Note: the PDK is modified. The flow below ran on IHP SG13G2 with a modified .lib file, in which the cells' delays, pin capacitances and power were randomly rescaled. The results are therefore not those of the original IHP SG13G2. The other PDK files (.lef, .gds, wire RC) are unchanged.

==> src/rtl/dmem_pkg.sv <==
// Shared definitions for the RV64I load/store sequencer: funct3 encodings,
// FSM state type, latched request record and the natural-alignment rule.
package dmem_pkg;

    localparam logic [2:0] LS_B  = 3'b000;
    localparam logic [2:0] LS_H  = 3'b001;
    localparam logic [2:0] LS_W  = 3'b010;
    localparam logic [2:0] LS_D  = 3'b011;
    localparam logic [2:0] LS_BU = 3'b100;
    localparam logic [2:0] LS_HU = 3'b101;
    localparam logic [2:0] LS_WU = 3'b110;

    typedef enum logic [1:0] {
        IDLE     = 2'd0,
        LD_WAIT  = 2'd1,
        ST_MERGE = 2'd2
    } dmem_state_t;

    // Request fields captured when a two-cycle access is accepted.
    typedef struct packed {
        logic [2:0]  funct3;
        logic [2:0]  off;
        logic [63:0] wdata;
    } dmem_req_t;

    // size is funct3[1:0]: 0 byte, 1 half, 2 word, 3 double.
    function automatic logic is_aligned(input logic [1:0] size, input logic [2:0] off);
        logic ok;
        case (size)
            2'd0:    ok = 1'b1;
            2'd1:    ok = (off[0] == 1'b0);
            2'd2:    ok = (off[1:0] == 2'b00);
            default: ok = (off == 3'b000);
        endcase
        return ok;
    endfunction

endpackage

==> src/rtl/dmem_if.sv <==
// Pipeline-side MEM-stage bus between the core and the load/store sequencer.
interface dmem_if;

    // Handshake: MemRead_M/MemWrite_M act as the request valid; Stall_M=0 is
    // ready. While Stall_M=1 the master must hold every request field stable;
    // the request completes in the first cycle Stall_M=0 is seen with it.
    logic        MemRead_M;
    logic        MemWrite_M;
    logic [2:0]  Funct3_M;
    logic [63:0] ALUResult_M;
    logic [63:0] WriteData_M;
    logic [63:0] ReadData_M;
    logic        Stall_M;
    logic        Misalign_M;

    modport master (
        output MemRead_M,
        output MemWrite_M,
        output Funct3_M,
        output ALUResult_M,
        output WriteData_M,
        input  ReadData_M,
        input  Stall_M,
        input  Misalign_M
    );

    modport slave (
        input  MemRead_M,
        input  MemWrite_M,
        input  Funct3_M,
        input  ALUResult_M,
        input  WriteData_M,
        output ReadData_M,
        output Stall_M,
        output Misalign_M
    );

endinterface

==> src/rtl/dmem_lane.sv <==
// Combinational byte-lane logic: sub-word load extract/extend and
// sub-word store merge into a previously read doubleword.
module dmem_lane
    import dmem_pkg::*;
(
    input  logic [2:0]  funct3_i,
    input  logic [2:0]  off_i,
    input  logic [63:0] rdata_i,
    input  logic [63:0] wdata_i,
    output logic [63:0] load_o,
    output logic [63:0] merge_o
);

    function automatic logic [63:0] load_extend(input logic [63:0] dw,
                                                input logic [2:0]  f3,
                                                input logic [2:0]  off);
        logic [63:0] sh;
        logic [63:0] res;
        sh = dw >> {off, 3'b000};
        case (f3)
            LS_B:    res = {{56{sh[7]}},  sh[7:0]};
            LS_H:    res = {{48{sh[15]}}, sh[15:0]};
            LS_W:    res = {{32{sh[31]}}, sh[31:0]};
            LS_BU:   res = {56'd0, sh[7:0]};
            LS_HU:   res = {48'd0, sh[15:0]};
            LS_WU:   res = {32'd0, sh[31:0]};
            default: res = sh;
        endcase
        return res;
    endfunction

    // Bytes off..off+size-1 come from the right-aligned store data.
    function automatic logic [63:0] store_merge(input logic [63:0] dw,
                                                input logic [63:0] wd,
                                                input logic [1:0]  size,
                                                input logic [2:0]  off);
        logic [7:0]  be;
        logic [63:0] wsh;
        logic [63:0] res;
        case (size)
            2'd0:    be = 8'h01;
            2'd1:    be = 8'h03;
            2'd2:    be = 8'h0F;
            default: be = 8'hFF;
        endcase
        be  = be << off;
        wsh = wd << {off, 3'b000};
        for (int i = 0; i < 8; i++) begin
            res[8*i +: 8] = be[i] ? wsh[8*i +: 8] : dw[8*i +: 8];
        end
        return res;
    endfunction

    always_comb begin
        load_o  = load_extend(rdata_i, funct3_i, off_i);
        merge_o = store_merge(rdata_i, wdata_i, funct3_i[1:0], off_i);
    end

endmodule

==> src/rtl/dmem_ctrl.sv <==
// Load/store sequencer between EX/MEM and a single-port, word-addressed,
// synchronous-read 64-bit data memory without byte enables.
module dmem_ctrl
    import dmem_pkg::*;
#(
    parameter int ADDR_W = 10,
    parameter int CNT_W  = 32
) (
    input  logic              clk,
    input  logic              reset,
    dmem_if.slave             bus,
    output logic [CNT_W-1:0]  StallCnt,
    output logic [ADDR_W-1:0] mem_addr,
    output logic              mem_we,
    output logic [63:0]       mem_wdata,
    input  logic [63:0]       mem_rdata,
    output dmem_state_t       dbg_state_o
);

    dmem_state_t      state_q, state_d;
    dmem_req_t        req_q, req_d;
    logic [CNT_W-1:0] stall_cnt_q, stall_cnt_d;

    logic        req_any;
    logic        req_store;
    logic        req_dword;
    logic [2:0]  req_off;
    logic        req_ok;
    logic        stall;
    logic        misalign;
    logic        we;
    logic [63:0] wdata;
    logic [63:0] rdata;
    logic [63:0] lane_load;
    logic [63:0] lane_merge;
    logic        unused_addr_bits;

    // Upper address bits fall outside the memory and simply wrap.
    assign mem_addr         = bus.ALUResult_M[ADDR_W+2:3];
    assign unused_addr_bits = ^bus.ALUResult_M[63:ADDR_W+3];

    assign req_any   = bus.MemWrite_M | bus.MemRead_M;
    assign req_store = bus.MemWrite_M;
    assign req_dword = (bus.Funct3_M[1:0] == LS_D[1:0]);
    assign req_off   = bus.ALUResult_M[2:0];
    assign req_ok    = is_aligned(bus.Funct3_M[1:0], req_off);

    dmem_lane u_lane (
        .funct3_i (req_q.funct3),
        .off_i    (req_q.off),
        .rdata_i  (mem_rdata),
        .wdata_i  (req_q.wdata),
        .load_o   (lane_load),
        .merge_o  (lane_merge)
    );

    always_comb begin
        state_d  = state_q;
        req_d    = req_q;
        stall    = 1'b0;
        misalign = 1'b0;
        we       = 1'b0;
        wdata    = 64'd0;
        rdata    = 64'd0;
        case (state_q)
            IDLE: begin
                if (req_any) begin
                    if (!req_ok) begin
                        misalign = 1'b1;
                    end else if (req_store && req_dword) begin
                        we    = 1'b1;
                        wdata = bus.WriteData_M;
                    end else begin
                        // Loads and sub-word stores both need the doubleword first.
                        stall   = 1'b1;
                        req_d   = '{funct3: bus.Funct3_M, off: req_off, wdata: bus.WriteData_M};
                        state_d = req_store ? ST_MERGE : LD_WAIT;
                    end
                end
            end
            LD_WAIT: begin
                rdata   = lane_load;
                state_d = IDLE;
            end
            ST_MERGE: begin
                we      = 1'b1;
                wdata   = lane_merge;
                state_d = IDLE;
            end
            default: state_d = IDLE;
        endcase
        if (reset) begin
            stall    = 1'b0;
            misalign = 1'b0;
            we       = 1'b0;
            wdata    = 64'd0;
            rdata    = 64'd0;
        end
    end

    always_comb begin
        stall_cnt_d = stall_cnt_q;
        if (stall && (stall_cnt_q != {CNT_W{1'b1}})) begin
            stall_cnt_d = stall_cnt_q + CNT_W'(1);
        end
    end

    always_ff @(posedge clk) begin
        if (reset) begin
            state_q     <= IDLE;
            req_q       <= '0;
            stall_cnt_q <= '0;
        end else begin
            state_q     <= state_d;
            req_q       <= req_d;
            stall_cnt_q <= stall_cnt_d;
        end
    end

    assign bus.Stall_M    = stall;
    assign bus.Misalign_M = misalign;
    assign bus.ReadData_M = rdata;
    assign mem_we         = we;
    assign mem_wdata      = wdata;
    assign StallCnt       = stall_cnt_q;
    assign dbg_state_o    = state_q;

endmodule

==> src/flat_wrapper.sv <==
// flat-port wrapper written by rule: the top's interface ports become plain ports
module dmem_ctrl_flat import dmem_pkg::*;
#(
    parameter int ADDR_W = 10,
    parameter int CNT_W  = 32
)
  (clk, reset, StallCnt, mem_addr, mem_we, mem_wdata, mem_rdata, dbg_state_o, bus_MemRead_M, bus_MemWrite_M, bus_Funct3_M, bus_ALUResult_M, bus_WriteData_M, bus_ReadData_M, bus_Stall_M, bus_Misalign_M);
  dmem_if bus_i ();
  input  logic clk;
  input  logic reset;
  output logic [CNT_W-1:0] StallCnt;
  output logic [ADDR_W-1:0] mem_addr;
  output logic mem_we;
  output logic [63:0] mem_wdata;
  input  logic [63:0] mem_rdata;
  output dmem_state_t dbg_state_o;
  input wire logic [$bits(bus_i.MemRead_M)-1:0] bus_MemRead_M;
  input wire logic [$bits(bus_i.MemWrite_M)-1:0] bus_MemWrite_M;
  input wire logic [$bits(bus_i.Funct3_M)-1:0] bus_Funct3_M;
  input wire logic [$bits(bus_i.ALUResult_M)-1:0] bus_ALUResult_M;
  input wire logic [$bits(bus_i.WriteData_M)-1:0] bus_WriteData_M;
  output wire logic [$bits(bus_i.ReadData_M)-1:0] bus_ReadData_M;
  output wire logic [$bits(bus_i.Stall_M)-1:0] bus_Stall_M;
  output wire logic [$bits(bus_i.Misalign_M)-1:0] bus_Misalign_M;
  assign bus_i.MemRead_M = bus_MemRead_M;
  assign bus_i.MemWrite_M = bus_MemWrite_M;
  assign bus_i.Funct3_M = bus_Funct3_M;
  assign bus_i.ALUResult_M = bus_ALUResult_M;
  assign bus_i.WriteData_M = bus_WriteData_M;
  assign bus_ReadData_M = bus_i.ReadData_M;
  assign bus_Stall_M = bus_i.Stall_M;
  assign bus_Misalign_M = bus_i.Misalign_M;
  dmem_ctrl #(.ADDR_W(ADDR_W), .CNT_W(CNT_W)) u_core (.clk(clk), .reset(reset), .bus(bus_i), .StallCnt(StallCnt), .mem_addr(mem_addr), .mem_we(mem_we), .mem_wdata(mem_wdata), .mem_rdata(mem_rdata), .dbg_state_o(dbg_state_o));
endmodule
==> config.mk <==
export PLATFORM = ihp-sg13g2
export DESIGN_NAME = dmem_ctrl_flat
export DESIGN_NICKNAME = d
export VERILOG_FILES = /design/src/rtl/dmem_pkg.sv /design/src/rtl/dmem_if.sv /design/src/rtl/dmem_lane.sv /design/src/rtl/dmem_ctrl.sv /design/src/flat_wrapper.sv
export SDC_FILE = /design/constraint.sdc
export NUM_CORES = 1
export LEC_CHECK = 0
export ABC_CLOCK_PERIOD_IN_PS = 1900
export BUFFER_PORTS_ARGS = -buffer_cell sg13g2_buf_4
export CORE_MARGIN = 20
export CORE_UTILIZATION = 30
export DETAILED_ROUTE_END_ITERATION = 10
export LIB_FILES = /design/modified/sg13g2_stdcell_typ_1p20V_25C.lib
export PLACE_DENSITY = 0.62
export SYNTH_ARGS = -nofsm -noshare
export SYNTH_HDL_FRONTEND = slang
export SYNTH_HIERARCHICAL = 1
export SYNTH_SLANG_ARGS = --single-unit
==> constraint.sdc <==
create_clock -name clk -period 1.9 [get_ports clk]
set_input_delay 0.19 -clock clk [delete_from_list [all_inputs] [get_ports clk]]
set_output_delay 0.19 -clock clk [all_outputs]
set_load 0.05 [all_outputs]
==> ihp-sg13g2_excerpts/config.mk <==
# Some lines of ihp-sg13g2/config.mk
# A value set with ?= is a default, which the design's own settings replace.
export DONT_USE_CELLS += \
sg13g2_lgcp_1 \
sg13g2_sighold \
sg13g2_slgcp_1 \
sg13g2_dfrbp_2
export IO_PLACER_V ?= Metal2
export IO_PLACER_H ?= Metal3
export MIN_ROUTING_LAYER    ?= Metal2
export MAX_ROUTING_LAYER    ?= Metal5
==> ihp-sg13g2_excerpts/tech.lef <==
# Some lines of ihp-sg13g2/lef/sg13g2_tech.lef
LAYER Metal1
  TYPE ROUTING ;
  DIRECTION HORIZONTAL ;
  PITCH 0.42 ;
  WIDTH 0.16 ;
END Metal1
LAYER Metal2
  TYPE ROUTING ;
  DIRECTION VERTICAL ;
  PITCH 0.48 ;
  WIDTH 0.20 ;
END Metal2
LAYER Metal3
  TYPE ROUTING ;
  DIRECTION HORIZONTAL ;
  PITCH 0.42 ;
  WIDTH 0.20 ;
END Metal3
LAYER Metal4
  TYPE ROUTING ;
  DIRECTION VERTICAL ;
  PITCH 0.48 ;
  WIDTH 0.20 ;
END Metal4
LAYER Metal5
  TYPE ROUTING ;
  DIRECTION HORIZONTAL ;
  PITCH 0.42 ;
  WIDTH 0.20 ;
END Metal5
# Some lines of ihp-sg13g2/lef/sg13g2_stdcell.lef
SITE CoreSite
  CLASS CORE ;
  SIZE 0.48 BY 3.78 ;
END CoreSite
==> ihp-sg13g2_excerpts/setRC.tcl <==
# Some lines of ihp-sg13g2/setRC.tcl
# kohm/um and pF/um, for estimates until the routed wires are extracted.
set_layer_rc -layer Metal2 -resistance 2.53519E-03 -capacitance 1.69121E-04
set_layer_rc -layer Metal3 -resistance 1.54329E-03 -capacitance 1.82832E-04
set_layer_rc -layer Metal4 -resistance 6.31424E-04 -capacitance 1.66454E-04
set_layer_rc -layer Metal5 -resistance 6.84051E-04 -capacitance 8.57431E-05
set_wire_rc -signal -resistance 2.07259E-03 -capacitance 1.73072E-04
set_wire_rc -clock -resistance 2.48603E-03 -capacitance 1.44812E-04
==> ihp-sg13g2_excerpts/modified/cells.lib <==
/* modified .lib (not the original values) */
/* An excerpt, not the whole library; the values are the modified ones that the flow read. It holds,
   for a selection of cell families, the type with the most instances after synthesis of the first
   run. It also covers part of the worst setup path after synthesis of the first run. Delay tables
   are given for some arcs of that path, cut to the rows and columns near its slews and loads. Of an
   arc's conditions, only those that set its delay on the path are kept. The other tables are
   samples, cut to their first index points. Other cells, attributes and tables are omitted. */
/* /design/modified/sg13g2_stdcell_typ_1p20V_25C.lib (modified) */
library (sg13g2_stdcell_typ_1p20V_25C) {
  delay_model : table_lookup;
  capacitive_load_unit (1,pf);
  leakage_power_unit : "1pW";
  time_unit : "1ns";
  voltage_unit : "1V";
  nom_voltage : 1.2;
  power_lut_template (POWER_7x7ds1) {
    variable_1 : input_transition_time;
    variable_2 : total_output_net_capacitance;
  }
  lu_table_template (TIMING_DELAY_7x7ds1) {
    variable_1 : input_net_transition;
    variable_2 : total_output_net_capacitance;
  }
  power_lut_template (passive_POWER_7x1ds1) {
    variable_1 : input_transition_time;
  }
  cell (sg13g2_a21oi_1) {
    area : 9.072;
    cell_leakage_power : 69.831;
    pin (Y) {
      direction : "output";
      function : "!((A1*A2)+B1)";
      timing () {
        related_pin : "A2";
        timing_sense : negative_unate;
        timing_type : combinational;
        cell_rise (TIMING_DELAY_7x7ds1) {
          index_1 ("0.0966, 0.174, 0.3294");
          index_2 ("0.001, 0.0234");
          values ( \
            "0.141312, 0.373383", \
            "0.170231, 0.420709", \
            "0.208012, 0.504147" \
          );
        }
      }
    }
    pin (A1) {
      direction : "input";
      capacitance : 0.00235086;
    }
    pin (A2) {
      direction : "input";
      capacitance : 0.0023786;
    }
    pin (B1) {
      direction : "input";
      capacitance : 0.00224507;
    }
  }
  cell (sg13g2_and2_1) {
    area : 9.072;
    cell_leakage_power : 53.6679;
    pin (X) {
      direction : "output";
      function : "(A*B)";
      timing () {
        related_pin : "A";
        timing_sense : positive_unate;
        timing_type : combinational;
        cell_rise (TIMING_DELAY_7x7ds1) {
          index_1 ("0.0186, 0.0966");
          index_2 ("0.001, 0.0234, 0.039");
          values ( \
            "0.0689494, 0.140485, 0.185936", \
            "0.102427, 0.174975, 0.220347" \
          );
        }
      }
    }
    pin (A) {
      direction : "input";
      capacitance : 0.00279682;
    }
    pin (B) {
      direction : "input";
      capacitance : 0.00278973;
    }
  }
  cell (sg13g2_buf_1) {
    area : 7.2576;
    cell_leakage_power : 77.2219;
    pin (X) {
      direction : "output";
      function : "A";
    }
    pin (A) {
      direction : "input";
      capacitance : 0.00221812;
    }
  }
  cell (sg13g2_buf_16) {
    area : 45.36;
    pin (X) {
      direction : "output";
      function : "A";
      timing () {
        related_pin : "A";
        timing_sense : positive_unate;
        timing_type : combinational;
        cell_rise (TIMING_DELAY_7x7ds1) {
          index_1 ("0.0186, 0.0966, 0.174");
          index_2 ("0.001, 0.3744, 0.624");
          values ( \
            "0.062686, 0.145535, 0.194883", \
            "0.104843, 0.189029, 0.238273", \
            "0.132189, 0.218633, 0.267659" \
          );
        }
      }
    }
    pin (A) {
      direction : "input";
      capacitance : 0.0167089;
    }
  }
  cell (sg13g2_buf_2) {
    area : 9.072;
    pin (X) {
      direction : "output";
      function : "A";
      timing () {
        related_pin : "A";
        timing_sense : positive_unate;
        timing_type : combinational;
        cell_rise (TIMING_DELAY_7x7ds1) {
          index_1 ("0.0186, 0.0966");
          index_2 ("0.0468, 0.078");
          values ( \
            "0.141346, 0.190363", \
            "0.18449, 0.233453" \
          );
        }
      }
    }
    pin (A) {
      direction : "input";
      capacitance : 0.00256687;
    }
  }
  cell (sg13g2_dfrbpq_1) {
    area : 48.9888;
    cell_leakage_power : 387.992;
    pin (Q) {
      direction : "output";
      function : "IQ";
      timing () {
        related_pin : "CLK";
        timing_sense : non_unate;
        timing_type : rising_edge;
        cell_rise (TIMING_DELAY_7x7ds1) {
          index_1 ("0.0186, 0.0966");
          index_2 ("0.001, 0.0234");
          values ( \
            "0.164128, 0.232634", \
            "0.203577, 0.272687" \
          );
        }
      }
    }
    pin (CLK) {
      direction : "input";
      capacitance : 0.00276968;
      internal_power () {
        rise_power (passive_POWER_7x1ds1) {
          index_1 ("0.0186, 0.0966, 0.174");
          values ( \
            "0.0112677, 0.0108737, 0.0109006" \
          );
        }
      }
    }
    pin (D) {
      direction : "input";
      capacitance : 0.00141962;
    }
    pin (RESET_B) {
      direction : "input";
      capacitance : 0.00508666;
    }
    ff (IQ,IQN) {
      clear : "RESET_B'";
      clocked_on : "CLK";
      next_state : "D";
    }
  }
  cell (sg13g2_inv_1) {
    area : 5.4432;
    cell_leakage_power : 35.9118;
    pin (Y) {
      direction : "output";
      function : "!(A)";
      timing () {
        related_pin : "A";
        timing_sense : negative_unate;
        timing_type : combinational;
        cell_rise (TIMING_DELAY_7x7ds1) {
          index_1 ("0.0186, 0.0966, 0.174");
          index_2 ("0.001, 0.0234, 0.039");
          values ( \
            "0.0240607, 0.0993294, 0.14992", \
            "0.0466051, 0.149033, 0.20164", \
            "0.0578674, 0.188405, 0.247147" \
          );
        }
      }
    }
    pin (A) {
      direction : "input";
      capacitance : 0.00243733;
    }
  }
  cell (sg13g2_mux2_1) {
    area : 18.144;
    cell_leakage_power : 184.754;
    pin (X) {
      direction : "output";
      function : "(!S*A0)+(S*A1)";
      internal_power () {
        related_pin : "S";
        rise_power (POWER_7x7ds1) {
          index_1 ("0.0186, 0.0966");
          index_2 ("0.001, 0.0234, 0.039");
          values ( \
            "0.00971214, 0.0101194, 0.0101488", \
            "0.00961441, 0.010001, 0.0100635" \
          );
        }
      }
    }
    pin (A0) {
      direction : "input";
      capacitance : 0.00308641;
    }
    pin (A1) {
      direction : "input";
      capacitance : 0.00320192;
    }
    pin (S) {
      direction : "input";
      capacitance : 0.00560584;
    }
  }
  cell (sg13g2_mux4_1) {
    area : 38.1024;
    pin (X) {
      direction : "output";
      function : "(A0*(!S0*!S1))+(A1*(S0*!S1))+(A2*(!S0*S1))+(A3*(S0*S1))";
      timing () {
        related_pin : "S0";
        timing_sense : positive_unate;
        timing_type : combinational;
        when : "(!A2 * A3 * S1)";
        cell_rise (TIMING_DELAY_7x7ds1) {
          index_1 ("0.0966, 0.174, 0.3294");
          index_2 ("0.001, 0.0234, 0.039");
          values ( \
            "0.169722, 0.256312, 0.304535", \
            "0.200693, 0.28899, 0.337432", \
            "0.247088, 0.33963, 0.388407" \
          );
        }
      }
    }
    pin (A0) {
      direction : "input";
      capacitance : 0.00308846;
    }
    pin (A1) {
      direction : "input";
      capacitance : 0.00306331;
    }
    pin (A2) {
      direction : "input";
      capacitance : 0.00308697;
    }
    pin (A3) {
      direction : "input";
      capacitance : 0.00315552;
    }
    pin (S0) {
      direction : "input";
      capacitance : 0.00915615;
    }
    pin (S1) {
      direction : "input";
      capacitance : 0.00557004;
    }
  }
  cell (sg13g2_nand2_1) {
    area : 7.2576;
    cell_leakage_power : 50.3723;
    pin (Y) {
      direction : "output";
      function : "!(A*B)";
      timing () {
        related_pin : "A";
        timing_sense : negative_unate;
        timing_type : combinational;
        cell_rise (TIMING_DELAY_7x7ds1) {
          index_1 ("0.0186, 0.0966, 0.174");
          index_2 ("0.001, 0.0234, 0.039");
          values ( \
            "0.0333955, 0.127685, 0.191241", \
            "0.0642472, 0.190384, 0.256208", \
            "0.0796436, 0.240063, 0.313748" \
          );
        }
      }
      internal_power () {
        related_pin : "B";
        rise_power (POWER_7x7ds1) {
          index_1 ("0.0186, 0.0966, 0.174");
          index_2 ("0.001, 0.0234");
          values ( \
            "0.00212915, 0.00229019", \
            "0.00196264, 0.0021416", \
            "0.00208962, 0.00207429" \
          );
        }
      }
    }
    pin (A) {
      direction : "input";
      capacitance : 0.0026262;
    }
    pin (B) {
      direction : "input";
      capacitance : 0.00271009;
    }
  }
  cell (sg13g2_nor2_1) {
    area : 7.2576;
    cell_leakage_power : 38.974;
    pin (Y) {
      direction : "output";
      function : "!(A+B)";
      timing () {
        related_pin : "B";
        timing_sense : negative_unate;
        timing_type : combinational;
        cell_rise (TIMING_DELAY_7x7ds1) {
          index_1 ("0.0186, 0.0966, 0.174, 0.3294");
          index_2 ("0.039, 0.0648");
          values ( \
            "0.405024, 0.637707", \
            "0.460608, 0.694188", \
            "0.514849, 0.748317", \
            "0.621412, 0.862307" \
          );
        }
      }
    }
    pin (A) {
      direction : "input";
      capacitance : 0.00328393;
    }
    pin (B) {
      direction : "input";
      capacitance : 0.00315258;
    }
  }
  cell (sg13g2_o21ai_1) {
    area : 9.072;
    cell_leakage_power : 78.5168;
    pin (Y) {
      direction : "output";
      function : "!((A1+A2)*B1)";
      timing () {
        related_pin : "A1";
        timing_sense : negative_unate;
        timing_type : combinational;
        cell_rise (TIMING_DELAY_7x7ds1) {
          index_1 ("0.0186, 0.0966, 0.174");
          index_2 ("0.001, 0.0234");
          values ( \
            "0.112294, 0.375693", \
            "0.160185, 0.430134", \
            "0.191325, 0.476725" \
          );
        }
      }
    }
    pin (A1) {
      direction : "input";
      capacitance : 0.00313554;
    }
    pin (A2) {
      direction : "input";
      capacitance : 0.00310676;
    }
    pin (B1) {
      direction : "input";
      capacitance : 0.00298496;
    }
  }
  cell (sg13g2_or2_1) {
    area : 9.072;
    cell_leakage_power : 41.3622;
    pin (X) {
      direction : "output";
      function : "(A+B)";
      timing () {
        related_pin : "A";
        timing_sense : positive_unate;
        timing_type : combinational;
        cell_rise (TIMING_DELAY_7x7ds1) {
          index_1 ("0.0186, 0.0966");
          index_2 ("0.001, 0.0234, 0.039");
          values ( \
            "0.0670764, 0.145586, 0.197271", \
            "0.111301, 0.190433, 0.242182" \
          );
        }
      }
    }
    pin (A) {
      direction : "input";
      capacitance : 0.00199969;
    }
    pin (B) {
      direction : "input";
      capacitance : 0.00186067;
    }
  }
  cell (sg13g2_tiehi) {
    area : 7.2576;
    cell_leakage_power : 22.6458;
    pin (L_HI) {
      direction : "output";
      function : "1";
    }
  }
}
Results with the modified .lib:
# Use of the excerpt's cells after synthesis of the first run
# cell n area_um2
set synth_cells_by_type {}
lappend synth_cells_by_type {nand2_1 179 1299.1}
lappend synth_cells_by_type {mux2_1 168 3048.2}
lappend synth_cells_by_type {nor2_1 155 1124.9}
lappend synth_cells_by_type {a21oi_1 134 1215.6}
lappend synth_cells_by_type {dfrbpq_1 104 5094.8}
lappend synth_cells_by_type {buf_1 98 711.2}
lappend synth_cells_by_type {and2_1 90 816.5}
lappend synth_cells_by_type {o21ai_1 55 499.0}
lappend synth_cells_by_type {buf_2 37 335.7}
lappend synth_cells_by_type {or2_1 30 272.2}
lappend synth_cells_by_type {mux4_1 25 952.6}
lappend synth_cells_by_type {inv_1 18 98.0}
lappend synth_cells_by_type {buf_16 1 45.4}
lappend synth_cells_by_type {tiehi 1 7.3}
lappend synth_cells_by_type {{types not in the excerpt (21)} 288 3231.1}
lappend synth_cells_by_type {{all cells} 1383 18751.5}

# Cell delays on the worst setup path before layout of the first run
# OpenSTA, ideal clock, no wires.
dict set report synth_path_start {
  path_type {reg2out}
  launch_clock_arrival_ns 0.0000
}
# cell pins edges input_transition_ns output_load_pF cell_delay_ns t_out_ns
set synth_arcs {}
lappend synth_arcs {dfrbpq_1 {CLK -> Q} {rise -> rise} 0.0000 0.0196 0.2116 0.2116}
lappend synth_arcs {buf_16 {A -> X} {rise -> rise} 0.0932 0.0481 0.1136 0.3253}
lappend synth_arcs {buf_8 {A -> X} {rise -> rise} 0.0327 0.0316 0.0836 0.4089}
lappend synth_arcs {buf_4 {A -> X} {rise -> rise} 0.0333 0.0398 0.1238 0.5327}
lappend synth_arcs {buf_4 {A -> X} {rise -> rise} 0.0632 0.0505 0.1517 0.6844}
lappend synth_arcs {buf_2 {A -> X} {rise -> rise} 0.0752 0.0776 0.2210 0.9054}
lappend synth_arcs {mux4_1 {S0 -> X} {rise -> rise} 0.1864 0.0025 0.2102 1.1156}
lappend synth_arcs {a22oi_1 {B1 -> Y} {rise -> fall} 0.0387 0.0023 0.0879 1.2035}
lappend synth_arcs {a21oi_1 {A2 -> Y} {fall -> rise} 0.1199 0.0024 0.1649 1.3684}
lappend synth_arcs {a22oi_1 {B2 -> Y} {rise -> fall} 0.0996 0.0031 0.1202 1.4886}
lappend synth_arcs {nor2_1 {B -> Y} {fall -> rise} 0.1021 0.0500 0.5641 2.0527}
dict set report synth_capture {
  t_arrival_ns 2.0527
  required_ns 1.7100
  slack_ns -0.3427
}

Results with the modified .lib:
==> impl_metrics.csv, run 1 <==
group,metric,value,unit
global_route,grt_pass1_wl,103000,um
power,power_frac_seq,0.431,
sta,clock_skew,7.84,ps
placement,port-buffer-count,302,
routing,routedWlPerCell,34.4,um
synth,syn_area,18800,um^2
worst_setup_path,critical_path_required,1710,ps
synth,synth_top_cell_area_share,0.272,
worst_setup_path,reg2reg_setup_slack,-10,ps
cts,clkSlewWorstSetupHoldPaths,40,ps
worst_setup_path,cp.arrival,2300,ps
routing,dr_wl_metal3,33400,um
synth,ys_top_cells_by_count,"179 x nand2_1, 168 x mux2_1, 155 x nor2_1",
hold_path,hold_path_class,"in -> reg",
cells_and_area,antenna_cells,0,
floorplan,dieArea,84100,um^2
global_route,grt_max_degree,17,
placement,pre_cts_ws,-438,ps
sta,maxSlewHeadroom,0.868,
worst_setup_path,cp_slowest_stage_delay,330,ps
cts,hold_buffers,0,
cts,cts_tree,"done",
sta,fin_tns_setup,-53410,ps
synth,ys_ff_latch,104,
synth,yosysWarningCount,5,
sta,rsz0062_at_grt,"true",
routing,routedLengthmetal2,34700,um
cells_and_area,num-nets-final,2332,
worst_setup_path,rr_startpoint,"u_core/dbg_state_o[0]",
routing,num_vias,13273,
synth,avgSynthCellArea,13.6,um^2
worst_setup_path,cp_common_cell,"buf_8",
sta,period_share,1.31,
worst_setup_path,crit_type,"reg -> out",
cts,cts_buffers,17,
synth,yosysSeqAreaShare,0.272,
job,max_cap_viol_count,0,
cells_and_area,areaGrowthSynthToFinish,61.4,%
sta,fin_crit,2490,ps
hold_path,min_from,"bus_MemWrite_M",
routing,dr.pass1.iters,5,
sta,worstMarginPinSlew,330,ps
sta,setup_viol,130,
synth,synth.most_common_cell,"nand2_1",
floorplan,start_util,0.306,
worst_setup_path,crit_path_start,"u_core/req_q[64]",
synth,synth_top_area_cell,"dfrbpq_1",
global_route,antenna_found_initial,0,
synth,ys_top_cells_by_area,"dfrbpq_1 27%, mux2_1 16%, nand2_1 6.9%",
cells_and_area,drive_gt1_frac,0.334,
cts,cts_buffer_depth,2,
power,pwr_density_cell,247,nW/um^2
worst_setup_path,critPathLaunchType,"flip-flop",
floorplan,rows,65,
worst_setup_path,endpoint_kind,"output pin",
floorplan,n_tap_cell,0,
placement,hpwl,62200,um
routing,finalWirelength,73800,um
status,violations,"max-fanout violations, negative setup slack",
cts,cts_sinks,104,
sta,fin_ws,-586,ps
global_route,first_global_vias,12768,
power,intPower,5.56,mW
power,swShare,0.256,
routing,metal4_length,5540,um
routing,vias_per_cell,6.18,
synth,ys.flop_type,"dfrbpq_1",
floorplan,io_pins,374,
routing,drt-initial-drc-count,1164,
global_route,grt_usage,0.110,
worst_setup_path,path_cells,"buf_8 > buf_16 > nor2_2 > buf_8 > buf_8 > a22oi_1 > o21ai_1 > mux2_1 > a22oi_1 > nor2_2 > buf_8",
sta,finalHoldViolations,0,
routing,drc,0,
synth,syn_inst,1383,
cells_and_area,fillers,3612,
synth,yosysUniqueCellTypes,35,
floorplan,core,61300,um^2
cts,cts_root_buf,"buf_8",
global_route,grt-ovfl-total,0,
power,power_frac_comb,0.304,
sta,slew_viol_final,0,
status,outcome,"finished with violations",
power,p_sw,1.91,mW
sta,clock.fmax,402,MHz
power,clkPwrFrac,0.265,
worst_setup_path,cp_slowest_cell,"o21ai_1",
cts,cts.htree.levels,4,
sta,drv_fanout,1,
power,p_leak,1010,nW
cts,clkLatencyLatePin,340,ps
placement,gp_congestion,0.596,
floorplan,die_h,290,um
worst_setup_path,crit_fanout,4,
routing,drtAntennaViolNets,0,
power,peakVddDrop,0.00625,V
floorplan,die_x,290,um
[through the flow]
step	cells	power, mW	cell area, um^2	hold slack (ps)	utilization
finish	2146	7.47	30300	68.6	0.493
global route	2146	7.71	30300	62.3	0.493
CTS	2104	7.33	28900	55.2	0.471
detailed placement	2031	5.21	26500	364	0.433
global placement	2030	5.19	26500	368	0.433
floorplan	1486	4.39	20000	266	-
[routing by layer]
metal,part of all wire,track usage,up-vias
Metal1,-,-,6369
Metal4,0.075,0.00909,16
Metal5,0.0018,0,-
Metal3,0.45,0.180,646
Metal2,0.47,0.259,6242
[worst max-delay path: cells and delay by family, from the launching register on]
kind	cells	cell delay [ps]
AO/OA/AOI/OAI	3	700
buffers and inverters	5	540
multiplexers	1	180
flip-flops	1	210
AND/OR/NAND/NOR	2	320
[placed cells by master, fill, tap and decap left out, types with 28 or more instances in the layout]
cell	count
buf_1	301
buf_4	246
nand2_1	174
mux2_1	156
buf_8	152
a22oi_1	105
tiehi	104
a21oi_1	94
dfrbpq_1	91
buf_2	85
nor2_2	85
nor2_1	75
and2_1	64
o21ai_1	55
a21oi_2	40
or2_1	30
buf_16	28
a21o_1	28
[flip-flops by register name, summed over array words and instances, names as in the netlist]
signal,cells
u_core/dbg_state_o,2
u_core/req_q,70
u_core/StallCnt,32
[timing repair]
action / 4_1_cts / 5_1_grt
pin swaps: 98 / 100
setup buffers: 45 / 44
gates resized for setup: 184 / 133
setup endpoints to repair: 129 / 150
[power by group through the flow]
| stage | clock [mW] | sequential (mW) | combinational (mW) |
|---|---|---|---|
| after global placement | 0 | 3.25 | 1.94 |
| after floorplan | 0 | 3.22 | 1.17 |
| after global routing | 2.09 | 3.22 | 2.40 |
| after CTS | 2.00 | 3.22 | 2.11 |
| final | 1.98 | 3.22 | 2.27 |
| after detailed placement | 0 | 3.25 | 1.96 |
[layout make-up]
cell class                 count  area (um^2)  area share
timing repair buffer         780        10500       0.347
multi-input combinational   1107        12900       0.426
clock buffer                  32          873      0.0288
inverter                      19          118     0.00390
sequential                   104         5120       0.169
tie                          104          755      0.0249
[logic make-up after synthesis]
logic type / synth area share
buffers and inverters: 0.0787
multiplexers: 0.214
other: 0.000387
AND/OR/NAND/NOR: 0.257
flip-flops: 0.272
AO/OA/AOI/OAI: 0.178
[worst paths after layout]
check,endpoint,cells past startpoint
worst max-delay path,mem_wdata[49],11
worst min-delay path,u_core/dbg_state_o[0],2
worst max register to register,u_core/StallCnt[24],10
worst min register to register,u_core/StallCnt[31],2
No activity file was read; power rests on OpenSTA's default activity.
==> inputs of run 2 (changes only) <==
Settings changed: ABC_CLOCK_PERIOD_IN_PS 1900 to 2100, CORE_UTILIZATION 30 to 49, PLACE_DENSITY 0.62 to 0.89.
Clock period 1.9 ns to 2.1 ns, I/O delays scaled along.
Results with the modified .lib:
==> run 2 against run 1 <==
Against the previous run: the flow still finishes with violations (max-fanout violations, negative setup slack); highest routed layer unchanged; core utilization is 28 points higher; global-route usage is 6.0 points higher; flip-flop and latch count stayed put; clock power is 12% lower; via count is 13% higher; clock skew is 0.85 ps higher.
==> impl_metrics.csv, run 2 (same netlist as run 1, synthesis figures left out) <==
group,metric,value,unit
routing,metal4_length,16600,um
cells_and_area,instances_no_fill,2044,
global_route,grt-ovfl-total,0,
worst_setup_path,crit_fanout,7,
sta,whs,60.9,ps
worst_setup_path,cp.arrival,2400,ps
power,peakVddDrop,0.00408,V
cells_and_area,layout_common_cells,"249 x buf_4, 234 x buf_1, 170 x nand2_1",
cells_and_area,largest-register,"u_core/req_q",
status,violations,"max-fanout violations, negative setup slack",
cells_and_area,largest_reg_flops,70,
worst_setup_path,critPathLaunchType,"flip-flop",
floorplan,dieArea,55500,um^2
sta,fin_crit,2610,ps
floorplan,n_tap_cell,0,
power,total_power,6.80,mW
cells_and_area,fillers,1336,
cts,cts_sinks,104,
power,swShare,0.271,
global_route,grt_usage,0.169,
sta,clock_skew,8.69,ps
floorplan,die_h,236,um
power,p_sw,1.84,mW
routing,dr_wl_metal3,32900,um
routing,dr.pass1.iters,7,
sta,worstMarginPinSlew,393,ps
sta,clock.fmax,384,MHz
cts,clkLatencyLatePin,340,ps
global_route,antenna_found_initial,0,
power,power_frac_comb,0.311,
cells_and_area,layout_commonest_cell,"buf_4",
power,clkPwrFrac,0.258,
cts,cts_tree,"done",
routing,drtAntennaViolNets,0,
cells_and_area,num-nets-final,2237,
sta,rsz0062_at_grt,"true",
power,pwr_density_cell,233,nW/um^2
placement,gp_congestion,0.603,
sta,period_share,1.24,
floorplan,die_x,236,um
cts,cts_buffer_depth,2,
floorplan,start_util,0.498,
cells_and_area,areaGrowthSynthToFinish,55.6,%
cells_and_area,seq_area,5110,um^2
routing,drc,0,
routing,routedLengthmetal2,32000,um
hold_path,hold_path_class,"in -> reg",
placement,hpwl,54800,um
power,power_frac_seq,0.431,
routing,drt-initial-drc-count,2427,
power,p_leak,483,nW
worst_setup_path,crit_type,"reg -> out",
routing,routedWlPerCell,40.2,um
worst_setup_path,endpoint_kind,"output pin",
cts,clkSlewWorstSetupHoldPaths,40,ps
sta,maxSlewHeadroom,0.843,
floorplan,rows,51,
routing,vias_per_cell,7.34,
cts,cts.htree.levels,4,
routing,finalWirelength,82200,um
placement,port-buffer-count,302,
power,intPower,4.96,mW
worst_setup_path,critical_path_required,1890,ps
sta,fin_ws,-506,ps
placement,dp_cells,1931,
sta,slew_viol_final,0,
routing,top_layer,"Metal5",
sta,setup_viol,125,
cells_and_area,antenna_cells,0,
floorplan,core,37700,um^2
global_route,first_global_vias,13234,
cells_and_area,multi_input_area,12800,um^2
status,outcome,"finished with violations",
global_route,grt_max_degree,17,
job,max_cap_viol_count,0,
cells_and_area,drive_gt1_frac,0.317,
placement,pre_cts_ws,-73.2,ps
cts,cts_root_buf,"buf_8",
routing,num_vias,14998,
global_route,grt_pass1_wl,105000,um
sta,finalHoldViolations,0,
floorplan,io_pins,374,
sta,drv_fanout,1,
cts,cts_buffers,17,
## run 2: cell count changes in the layout (fill, tap and decap cells not counted), moves of 9 or more
| cell | before | now |
|---|---|---|
| buf_8 | 152 | 133 |
| and2_2 | 26 | 6 |
| nor2_1 | 75 | 84 |
| buf_1 | 301 | 234 |
| and2_1 | 64 | 84 |
| buf_2 | 85 | 63 |
| nor2_2 | 85 | 76 |
## run 2: power by group through the flow
stage | clock [mW] | sequential [mW] | combinational (mW)
6_report | 1.75 | 2.93 | 2.12
5_1_grt | 1.84 | 2.93 | 2.17
4_1_cts | 1.74 | 2.92 | 1.85
3_5_place_dp | 0 | 2.94 | 1.64
3_3_place_gp | 0 | 2.94 | 1.60
2_1_floorplan | 0 | 2.91 | 1.04
## run 2: worst max-delay path, cell delays in order, from the launching register on
cell      delay (ps)
dfrbpq_2         240
buf_8            120
nor2_2           170
buf_8            140
buf_1            110
a22oi_1          200
o21ai_1          410
mux2_1           240
a22oi_1          150
nor2_2           110
buf_4            170
## run 2: cell type report
cell class	count	share of cell area
Clock buffer	25	0.0282
Sequential cell	104	0.175
Timing Repair Buffer	685	0.329
Multi-Input combinational cell	1107	0.438
Tie cell	104	0.0259
Inverter	19	0.00435
## run 2: path summary, 6_finish.rpt
path / slack (ps) / depth (start not counted) / endpoint / start
max: -510 / 10 / mem_wdata[49] / u_core/req_q[64]
min: 60 / 2 / u_core/dbg_state_o[0] / bus_MemWrite_M
max reg2reg: 60 / 10 / u_core/req_q[64] / u_core/dbg_state_o[1]
min reg2reg: 400 / 2 / u_core/req_q[45] / u_core/req_q[45]
## run 2: through the flow
| step | TNS [ps] | instance area, um^2 | utilization |
|---|---|---|---|
| final | -37540 | 29200 | 0.775 |
| after global routing | -48610 | 29200 | 0.775 |
| after CTS | -20850 | 28300 | 0.751 |
| after detailed placement | -1100 | 25400 | 0.675 |
| after global placement | -17.4 | 25400 | 0.675 |
| after floorplan | 0 | 19700 | - |
## run 2: metal layers
layer / global-route usage / up-vias
Metal1: - / 6179
Metal2: 0.398 / 6732
Metal3: 0.252 / 1936
Metal4: 0.0490 / 151
Metal5: 0 / -
## run 2: what timing repair did
action	4_1_cts	5_1_grt
hold buffers	0	0
pin swaps	87	101
setup buffers	63	40
endpoints found under the hold margin	0	0
setup endpoints to repair	135	139
gates resized for setup	212	118
==> inputs of run 3 (changes only) <==
Settings changed: BUFFER_PORTS_ARGS -buffer_cell sg13g2_buf_4 to not set, CORE_UTILIZATION 49 to 55, CTS_CLUSTER_DIAMETER set to 40, DONT_BUFFER_PORTS set to 1, PLACE_DENSITY 0.89 to 0.84.
Results with the modified .lib:
==> run 3 against run 2 <==
Against the previous run: the run ends with negative hold slack, max-fanout violations, negative setup slack unresolved; clock skew is 2.7 ps higher; final cell count decreased by 9.0%; register-to-register slack about the same; global-route usage up 2.1 points; critical path depth up 2; routed wire length up 7.1%; critical endpoint is now bus_ReadData_M[13]; highest routed layer unchanged.
==> impl_metrics.csv, run 3 (same netlist as run 1, synthesis figures left out) <==
group,metric,value,unit
sta,period_share,1.36,
hold_path,hold_path_class,"in -> reg",
global_route,antenna_found_initial,0,
global_route,grt_pass1_wl,107000,um
cts,cts_buffer_depth,2,
placement,hpwl,51500,um
cells_and_area,drive_gt1_frac,0.296,
sta,worstMarginPinSlew,503,ps
cells_and_area,largest_reg_flops,70,
sta,fin_tns_setup,-57310,ps
worst_setup_path,critical_path_required,1890,ps
global_route,first_global_vias,12635,
floorplan,rows,48,
placement,gp_congestion,0.651,
power,p_leak,411,nW
sta,clock_skew,11.3,ps
routing,finalWirelength,88000,um
floorplan,n_tap_cell,0,
routing,drtAntennaViolNets,0,
sta,finalHoldViolations,1,
worst_setup_path,critPathLaunchType,"flip-flop",
worst_setup_path,path_cells,"buf_8 > buf_16 > buf_8 > buf_16 > buf_16 > buf_16 > mux2_1 > a22oi_1 > a221oi_1 > or2_1 > and2_2 > buf_8",
routing,num_vias,15123,
cells_and_area,fin_util,0.836,
sta,fin_ws,-751,ps
worst_setup_path,cp_common_cell,"buf_16",
floorplan,start_util,0.561,
power,pwr_density_cell,243,nW/um^2
floorplan,core,33400,um^2
worst_setup_path,crit_type,"reg -> out",
sta,whs,-11.0,ps
routing,drc,0,
floorplan,die_x,225,um
status,violations,"negative hold slack, max-fanout violations, negative setup slack",
power,peakVddDrop,0.00688,V
worst_setup_path,cp_slowest_cell,"a221oi_1",
cts,cts_tree,"done",
global_route,grt-ovfl-total,0,
worst_setup_path,critical_path.top_delay_family,"compound AO/OA/AOI/OAI gates",
sta,setup_viol,127,
cells_and_area,areaGrowthSynthToFinish,49.0,%
worst_setup_path,endpoint_kind,"output pin",
worst_setup_path,cp.arrival,2640,ps
floorplan,dieArea,50500,um^2
global_route,grt_max_degree,200,
job,max_cap_viol_count,0,
worst_setup_path,worst-path-buf-inv,7,
cts,clkSlewWorstSetupHoldPaths,30,ps
placement,port-buffer-count,0,
floorplan,die_h,225,um
sta,maxSlewHeadroom,0.799,
cells_and_area,largest-register,"u_core/req_q",
sta,clock.fmax,351,MHz
global_route,grt_usage,0.191,
routing,vias_per_cell,8.13,
cts,clkLatencyLatePin,350,ps
cts,cts.htree.levels,4,
cells_and_area,antenna_cells,0,
cells_and_area,num-nets-final,2054,
worst_setup_path,reg2reg_setup_slack,70,ps
cells_and_area,layout_commonest_cell,"buf_1",
worst_setup_path,cp_slowest_stage_delay,600,ps
cts,cts_root_buf,"buf_8",
cells_and_area,layout_common_cells,"207 x buf_1, 171 x nand2_1, 169 x buf_8",
sta,slew_viol_final,0,
sta,drv_fanout,1,
cts,cts_buffers,17,
sta,fin_crit,2850,ps
sta,rsz0062_at_grt,"true",
floorplan,io_pins,374,
routing,dr.pass1.iters,5,
worst_setup_path,crit_fanout,7,
routing,routedWlPerCell,47.3,um
cts,cts_sinks,104,
routing,drt-initial-drc-count,2337,
status,outcome,"finished with violations",
-- run 3: cell count changes in the layout (fill, tap and decap cells not counted), sizes merged --
cell         previous run  this run
buf                   710       526
dlygate4sd3             0         1
-- run 3: area by class of cell --
type / count / area (um^2)
tie: 104 / 755
timing repair buffer: 502 / 8190
sequential: 104 / 5110
clock buffer: 25 / 822
multi-input combinational: 1107 / 13000
inverter: 19 / 120
fill: 976 / 5500
-- run 3: worst register-to-register path: stages, from the launching register on --
cell and delay, ps:
dfrbpq_2 190, or2_1 140, a221oi_1 250, buf_2 230
nand2_2 110, buf_1 180, buf_1 210, buf_2 210
nand2_1 130, a21oi_1 200
-- run 3: layer usage --
layer	vias up	wire length, um	global-route usage
Metal2	6923	33100	0.447
Metal4	262	20600	0.0733
Metal3	2142	32900	0.270
Metal5	-	1450	0.00170
Metal1	5796	-	-
-- run 3: final timing paths --
kind,from,end,cells after the start
max,u_core/req_q[64],bus_ReadData_M[13],12
min,reset,u_core/dbg_state_o[1],1
max reg2reg,u_core/dbg_state_o[0],u_core/req_q[60],9
min reg2reg,u_core/req_q[49],u_core/req_q[49],2
-- run 3: through the flow --
step / hold WS (ps) / cell area (um^2) / instances / power, mW / setup WS (ps)
global placement: 292 / 23200 / 1705 / 4.28 / -10.9
finish: -11.0 / 27900 / 1861 / 6.79 / -751
CTS: 13.2 / 26200 / 1788 / 6.29 / -297
global route: -15.6 / 27900 / 1861 / 6.91 / -791
detailed placement: 292 / 23200 / 1705 / 4.32 / -118
floorplan: 286 / 19700 / 1486 / 3.95 / 3.03
-- run 3: power by group --
part / switching [mW] / internal [mW]
combinational: 1.10 / 1.02
clock: 0.633 / 1.11
sequential: 0.0814 / 2.85
-- run 3: timing repair --
item	CTS	global route
setup buffers	62	88
gates resized for setup	285	158
endpoints found under the setup margin	137	162
hold endpoints to repair	2	0
hold buffers	1	0
pin swaps	136	130
